### src/rtl/lsu_pkg.sv
// Shared types and constants for the load/store unit: access size encoding,
// FSM states and the default memory-ack timeout.
package lsu_pkg;

    typedef enum logic [1:0] {
        SizeByte = 2'b00,
        SizeHalf = 2'b01,
        SizeWord = 2'b10,
        SizeIll  = 2'b11
    } size_e;

    typedef enum logic [1:0] {
        StIdle = 2'b00,
        StReq  = 2'b01,
        StResp = 2'b10
    } state_e;

    localparam int unsigned TimeoutCyclesDefault = 16;

    // Illegal size counts as misaligned so it takes the same error path.
    function automatic logic is_misaligned(input size_e size, input logic [1:0] addr_lo);
        logic bad;
        unique case (size)
            SizeByte: bad = 1'b0;
            SizeHalf: bad = addr_lo[0];
            SizeWord: bad = |addr_lo;
            default:  bad = 1'b1;
        endcase
        return bad;
    endfunction

endpackage

### src/rtl/lsu_align.sv
// Combinational lane logic: store data replication and byte enables, load byte/half
// extraction with sign or zero extension.
module lsu_align
    import lsu_pkg::*;
(
    input  logic [1:0]  addr_lo,
    input  size_e       size,
    input  logic        zero_ext,
    input  logic        store,
    input  logic [31:0] wdata,
    input  logic [31:0] rdata,
    output logic [31:0] wdata_rep,
    output logic [3:0]  be,
    output logic [31:0] rdata_ext
);

    logic [7:0]  byte_sel;
    logic [15:0] half_sel;
    logic [3:0]  be_raw;

    assign byte_sel = rdata[{addr_lo, 3'b000} +: 8];
    assign half_sel = rdata[{addr_lo[1], 4'b0000} +: 16];

    always_comb begin
        wdata_rep = wdata;
        be_raw    = 4'b0000;
        rdata_ext = rdata;
        unique case (size)
            SizeByte: begin
                wdata_rep = {4{wdata[7:0]}};
                be_raw    = 4'b0001 << addr_lo;
                rdata_ext = zero_ext ? {24'b0, byte_sel} : {{24{byte_sel[7]}}, byte_sel};
            end
            SizeHalf: begin
                wdata_rep = {2{wdata[15:0]}};
                be_raw    = 4'b0011 << {addr_lo[1], 1'b0};
                rdata_ext = zero_ext ? {16'b0, half_sel} : {{16{half_sel[15]}}, half_sel};
            end
            SizeWord: begin
                be_raw = 4'b1111;
            end
            default: begin
                be_raw = 4'b0000;
            end
        endcase
    end

    // Loads never drive byte enables.
    assign be = store ? be_raw : 4'b0000;

endmodule

### src/rtl/load_store_unit.sv
// Single-outstanding load/store unit: registers one access, issues a held memory request,
// and returns a one-cycle response with alignment, illegal-size and timeout errors.
module load_store_unit
    import lsu_pkg::*;
#(
    parameter int unsigned TIMEOUT_CYCLES = TimeoutCyclesDefault
) (
    input  logic        clk,
    input  logic        rst,
    input  logic        req_valid,
    output logic        req_ready,
    input  logic [31:0] req_addr,
    input  logic [31:0] req_wdata,
    input  logic        req_store,
    input  logic [1:0]  req_size,
    input  logic        req_unsigned,
    output logic        rsp_valid,
    output logic [31:0] rsp_rdata,
    output logic        rsp_err,
    output logic        mem_req,
    output logic        mem_we,
    output logic [31:0] mem_addr,
    output logic [31:0] mem_wdata,
    output logic [3:0]  mem_be,
    input  logic        mem_ack,
    input  logic [31:0] mem_rdata
);

    localparam int unsigned CntW = $clog2(TIMEOUT_CYCLES) + 1;
    localparam logic [CntW-1:0] CntLast = CntW'(TIMEOUT_CYCLES - 1);

    state_e          state_q, state_d;
    logic [31:0]     addr_q, addr_d;
    logic [31:0]     wdata_q, wdata_d;
    logic            store_q, store_d;
    size_e           size_q, size_d;
    logic            uns_q, uns_d;
    logic [CntW-1:0] cnt_q, cnt_d;
    logic [31:0]     rsp_rdata_q, rsp_rdata_d;
    logic            rsp_err_q, rsp_err_d;
    logic [31:0]     load_data;

    lsu_align u_align (
        .addr_lo   (addr_q[1:0]),
        .size      (size_q),
        .zero_ext  (uns_q),
        .store     (store_q),
        .wdata     (wdata_q),
        .rdata     (mem_rdata),
        .wdata_rep (mem_wdata),
        .be        (mem_be),
        .rdata_ext (load_data)
    );

    always_ff @(posedge clk or posedge rst) begin
        if (rst) begin
            state_q     <= StIdle;
            addr_q      <= '0;
            wdata_q     <= '0;
            store_q     <= 1'b0;
            size_q      <= SizeByte;
            uns_q       <= 1'b0;
            cnt_q       <= '0;
            rsp_rdata_q <= '0;
            rsp_err_q   <= 1'b0;
        end else begin
            state_q     <= state_d;
            addr_q      <= addr_d;
            wdata_q     <= wdata_d;
            store_q     <= store_d;
            size_q      <= size_d;
            uns_q       <= uns_d;
            cnt_q       <= cnt_d;
            rsp_rdata_q <= rsp_rdata_d;
            rsp_err_q   <= rsp_err_d;
        end
    end

    always_comb begin
        state_d     = state_q;
        addr_d      = addr_q;
        wdata_d     = wdata_q;
        store_d     = store_q;
        size_d      = size_q;
        uns_d       = uns_q;
        cnt_d       = cnt_q;
        rsp_rdata_d = rsp_rdata_q;
        rsp_err_d   = rsp_err_q;
        req_ready   = 1'b0;
        rsp_valid   = 1'b0;
        mem_req     = 1'b0;
        unique case (state_q)
            StIdle: begin
                req_ready = 1'b1;
                if (req_valid) begin
                    addr_d  = req_addr;
                    wdata_d = req_wdata;
                    store_d = req_store;
                    size_d  = size_e'(req_size);
                    uns_d   = req_unsigned;
                    if (is_misaligned(size_e'(req_size), req_addr[1:0])) begin
                        state_d     = StResp;
                        rsp_err_d   = 1'b1;
                        rsp_rdata_d = '0;
                    end else begin
                        state_d = StReq;
                        cnt_d   = '0;
                    end
                end
            end
            StReq: begin
                mem_req = 1'b1;
                // Ack is checked first so an ack in the last timeout cycle still succeeds.
                if (mem_ack) begin
                    state_d     = StResp;
                    rsp_err_d   = 1'b0;
                    rsp_rdata_d = store_q ? 32'b0 : load_data;
                end else if (cnt_q == CntLast) begin
                    state_d     = StResp;
                    rsp_err_d   = 1'b1;
                    rsp_rdata_d = '0;
                end else begin
                    cnt_d = cnt_q + 1'b1;
                end
            end
            StResp: begin
                rsp_valid = 1'b1;
                state_d   = StIdle;
            end
            default: begin
                state_d = StIdle;
            end
        endcase
    end

    assign mem_addr  = {addr_q[31:2], 2'b00};
    assign mem_we    = store_q;
    assign rsp_rdata = rsp_rdata_q;
    assign rsp_err   = rsp_err_q;

endmodule
### config.mk
export PLATFORM = asap7
export DESIGN_NAME = load_store_unit
export DESIGN_NICKNAME = d
export VERILOG_FILES = /design/src/rtl/lsu_pkg.sv /design/src/rtl/lsu_align.sv /design/src/rtl/load_store_unit.sv
export SDC_FILE = /design/constraint.sdc
export NUM_CORES = 1
export LEC_CHECK = 0
export BUFFER_PORTS_ARGS = -buffer_cell BUFx2_ASAP7_75t_R
export CORE_ASPECT_RATIO = 0.5
export CORE_MARGIN = 1.2
export CORE_UTILIZATION = 40
export CORNER = TC
export DETAILED_ROUTE_END_ITERATION = 10
export GPL_TIMING_DRIVEN = 0
export PLACE_DENSITY = 0.65
export SYNTH_ARGS = -nofsm -noshare
export SYNTH_HDL_FRONTEND = slang
export SYNTH_SLANG_ARGS = --single-unit
### constraint.sdc
# times in ps, capacitances in fF
create_clock -name clk -period 450 [get_ports clk]
set_clock_uncertainty 5 [all_clocks]
set_input_delay 45 -clock clk [delete_from_list [all_inputs] [get_ports clk]]
set_output_delay 45 -clock clk [all_outputs]
set_load 0.5 [all_outputs]
==> out/qor.yml <==
wire_per_inst_microns: 2.20
hold_viol_final: 0
holdPathEnd: "addr_q[10]"
r2r-start: "state_q[0]"
drtIter0Drc: 138
nets: 1136
cts.htree.levels: 3
hold_start: "req_addr[10]"
hpwl_mm: 1.89
start_kind: "register"
max_freq_ghz: 2.56
switching_share_pct: 36.9
synth-xor-area-share_pct: 0
ant_nets: 0
areaGrowthSynthToFinish_pct: 33.7
crit_path_end_kind: "output pin"
grtUsageTotal_pct: 9.78
relSlewSlack_pct: 70.6
synth_area_sq_um: 87.8
start_util_pct: 40.9
async_flop_share_pct: 100
p_int_w: 0.00105
stdcell_count: 1111
seq_power_share_pct: 31.6
dpl_cell_area_sq_um: 111
core_sq_um: 214
path_clk_slew_ps: 31
drc_errors: 0
ioPinCount: 209
num_vias: 7567
fillers: 1218
p_switching_w: 0.000616
grt_pass1_wl_mm: 3.69
rsz0062_at_grt: "no"
ys_warn_count: 1
synth.yosys.seq_area_share_pct: 46.6
vias_per_cell: 6.81
drv_cap: 0
cts_tree: "built"
synthAdderAreaFrac_pct: 0
fin_crit_sh_pct: 86.9
combPwrFrac_pct: 59.6
grt_pass1_vias: 7010
min_period_ps: 391
root_buffer: "BUFx4"
required_ps: 400
hold_path_depth: 3
maxSlewViolCount: 0
cts_buffers: 9
fin_setup_tns_ps: 0
crit_arrival_ps: 341
path_max_fanout: 10
cts_setup_buffers: 0
power_leakage_nw: 83.3
wirelength_mm: 2.45
insertion_delay_ps: 69
layout-drive-gt1-share_pct: 51.2
overflow: 0
finalInstanceArea_sq_um: 117
setup_viol: 0
placementRows: 38
clock_path_buffers: 2
synth_compound_area_share_pct: 32.4
final_common_cell: "BUFx2"
ys_types: 31
gp_congestion: 0.586
fp.dieW_microns: 23.3
ys_ff_latch: 108
synthFlopType: "DFFASRHQNx1"
clkPwrFrac_pct: 8.8
antenna_cells_inserted: 0
reg2reg_slack_ps: 131
crit_type: "register to output pin"
status: "complete, no violations"
timing.rr.end: "rsp_rdata[25]"
ctsResizeCount: 0
power.density_nw_per_um2: 14200
max-vdd-ir-drop_mv: 3.83
tightest_slew_ps: 94.1
ctsHoldBuffers: 71
r2r_cells: 7
hp-class: "primary input to register"
synth_comb_area_leader: "compound AO/OA/AOI/OAI gates"
layout_common_cells: "BUFx2 (356), DFFASRHQNx1 (108), TIEHIx1 (108)"
die_area_sq_um: 301
netlist_instances: 634
firstDrtPassIters: 3
yosys.area_share.simple_pct: 9.05
post-route-util_pct: 54.7
cts.sinks: 108
grt_max_degree: 46
die_h_microns: 12.9
syn_avg_cell_area_sq_um: 0.138
dp_cells: 1025
port_buffers: 205
## worst max-delay path, stage by stage, from the launching register on
cell	delay, ps
DFFASRHQNx1	61
BUFx3	30
INVx1	36
BUFx2	47
BUFx2	42
OA21x2	32
BUFx2	18
## power by group through the flow
stage / Sequential (W) / Clock (W) / Combinational [W]
after global routing: 0.000534 / 0.000158 / 0.00105
after detailed placement: 0.000537 / 0 / 0.000986
after floorplan: 0.000529 / 0 / 0.000709
after global placement: 0.000537 / 0 / 0.000978
final: 0.000527 / 0.000147 / 0.000995
after CTS: 0.000527 / 0.000151 / 0.00100
## sequential cells by signal (all words and copies together), names as in the netlist
name,cells
wdata_q,32
rsp_rdata,32
uns_q,1
cnt_q,5
addr_q,32
size_q,2
state_q,2
mem_we,1
rsp_err,1
## worst max path at each step
| stage | start | to | slack (ps) | depth (start not counted) |
|---|---|---|---|---|
| after floorplan | rst | addr_q[0] | 112 | 1 |
| after global placement | rst | addr_q[4] | -5 | 2 |
| after CTS | size_q[1] | mem_wdata[17] | 59 | 6 |
| after global routing | size_q[1] | mem_wdata[17] | 44 | 6 |
| final | size_q[1] | mem_wdata[17] | 59 | 6 |
| after detailed placement | size_q[1] | mem_wdata[17] | 140 | 6 |
## cell usage after synthesis (all sizes together), types with 3 or more instances
cell	n	area (sq um)
OR4	3	0.306
BUF	81	6.14
OA211	16	1.87
AND3	6	0.525
OR3	3	0.262
AO22	39	5.39
AOI21	12	1.40
OAI22	8	1.17
AND2	19	1.72
OA21	89	9.08
AO222	7	1.22
NAND2	50	4.37
INV	96	4.24
AO32	5	0.583
AO21	78	6.82
NOR2	3	0.262
DFFASRHQN	108	40.9
## cell type report
cell class / count / area (sq um) / share of cell area [%]
Multi-Input combinational cell: 347 / 36.4 / 31.0
Tie cell: 110 / 4.81 / 4.10
Clock buffer: 13 / 1.44 / 1.23
Sequential cell: 108 / 40.9 / 34.9
Clock inverter: 1 / 0.0875 / 0.0746
Timing Repair Buffer: 279 / 21.1 / 18.0
Tap cell: 76 / 2.22 / 1.89
Buffer: 81 / 6.14 / 5.23
Inverter: 96 / 4.27 / 3.64
## stage by stage
stage	setup WS [ps]	hold WS, ps	total power [W]
2_1_floorplan	112	36.6	0.00124
3_3_place_gp	-4.89	52.3	0.00152
3_5_place_dp	140	52.6	0.00152
4_1_cts	59.2	1.40	0.00168
5_1_grt	44.4	0.222	0.00174
6_report	59.1	5.31	0.00167
## logic make-up (layout without fill, tap and decap cells)
logic type             count (synthesis)  in the layout
AND/OR/NAND/NOR                       88             88
flip-flops                           108            108
buffers and inverters                177            470
other                                  2            110
AO/OA/AOI/OAI                        259            259
## routing by layer
metal  share of wire [%]  vias up  global-route usage, %  wire length, microns
M2                    38     4127                   22.5                   931
M6                     0        0                      0                     0
M7                     0        -                      0                     0
M4                   9.8      151                   3.33                   240
M1                     -     2785                      -                     -
M3                    47      504                   19.0                  1140
M5                   5.3        0                   3.17                   129
No activity file was read; power rests on OpenSTA's default activity.
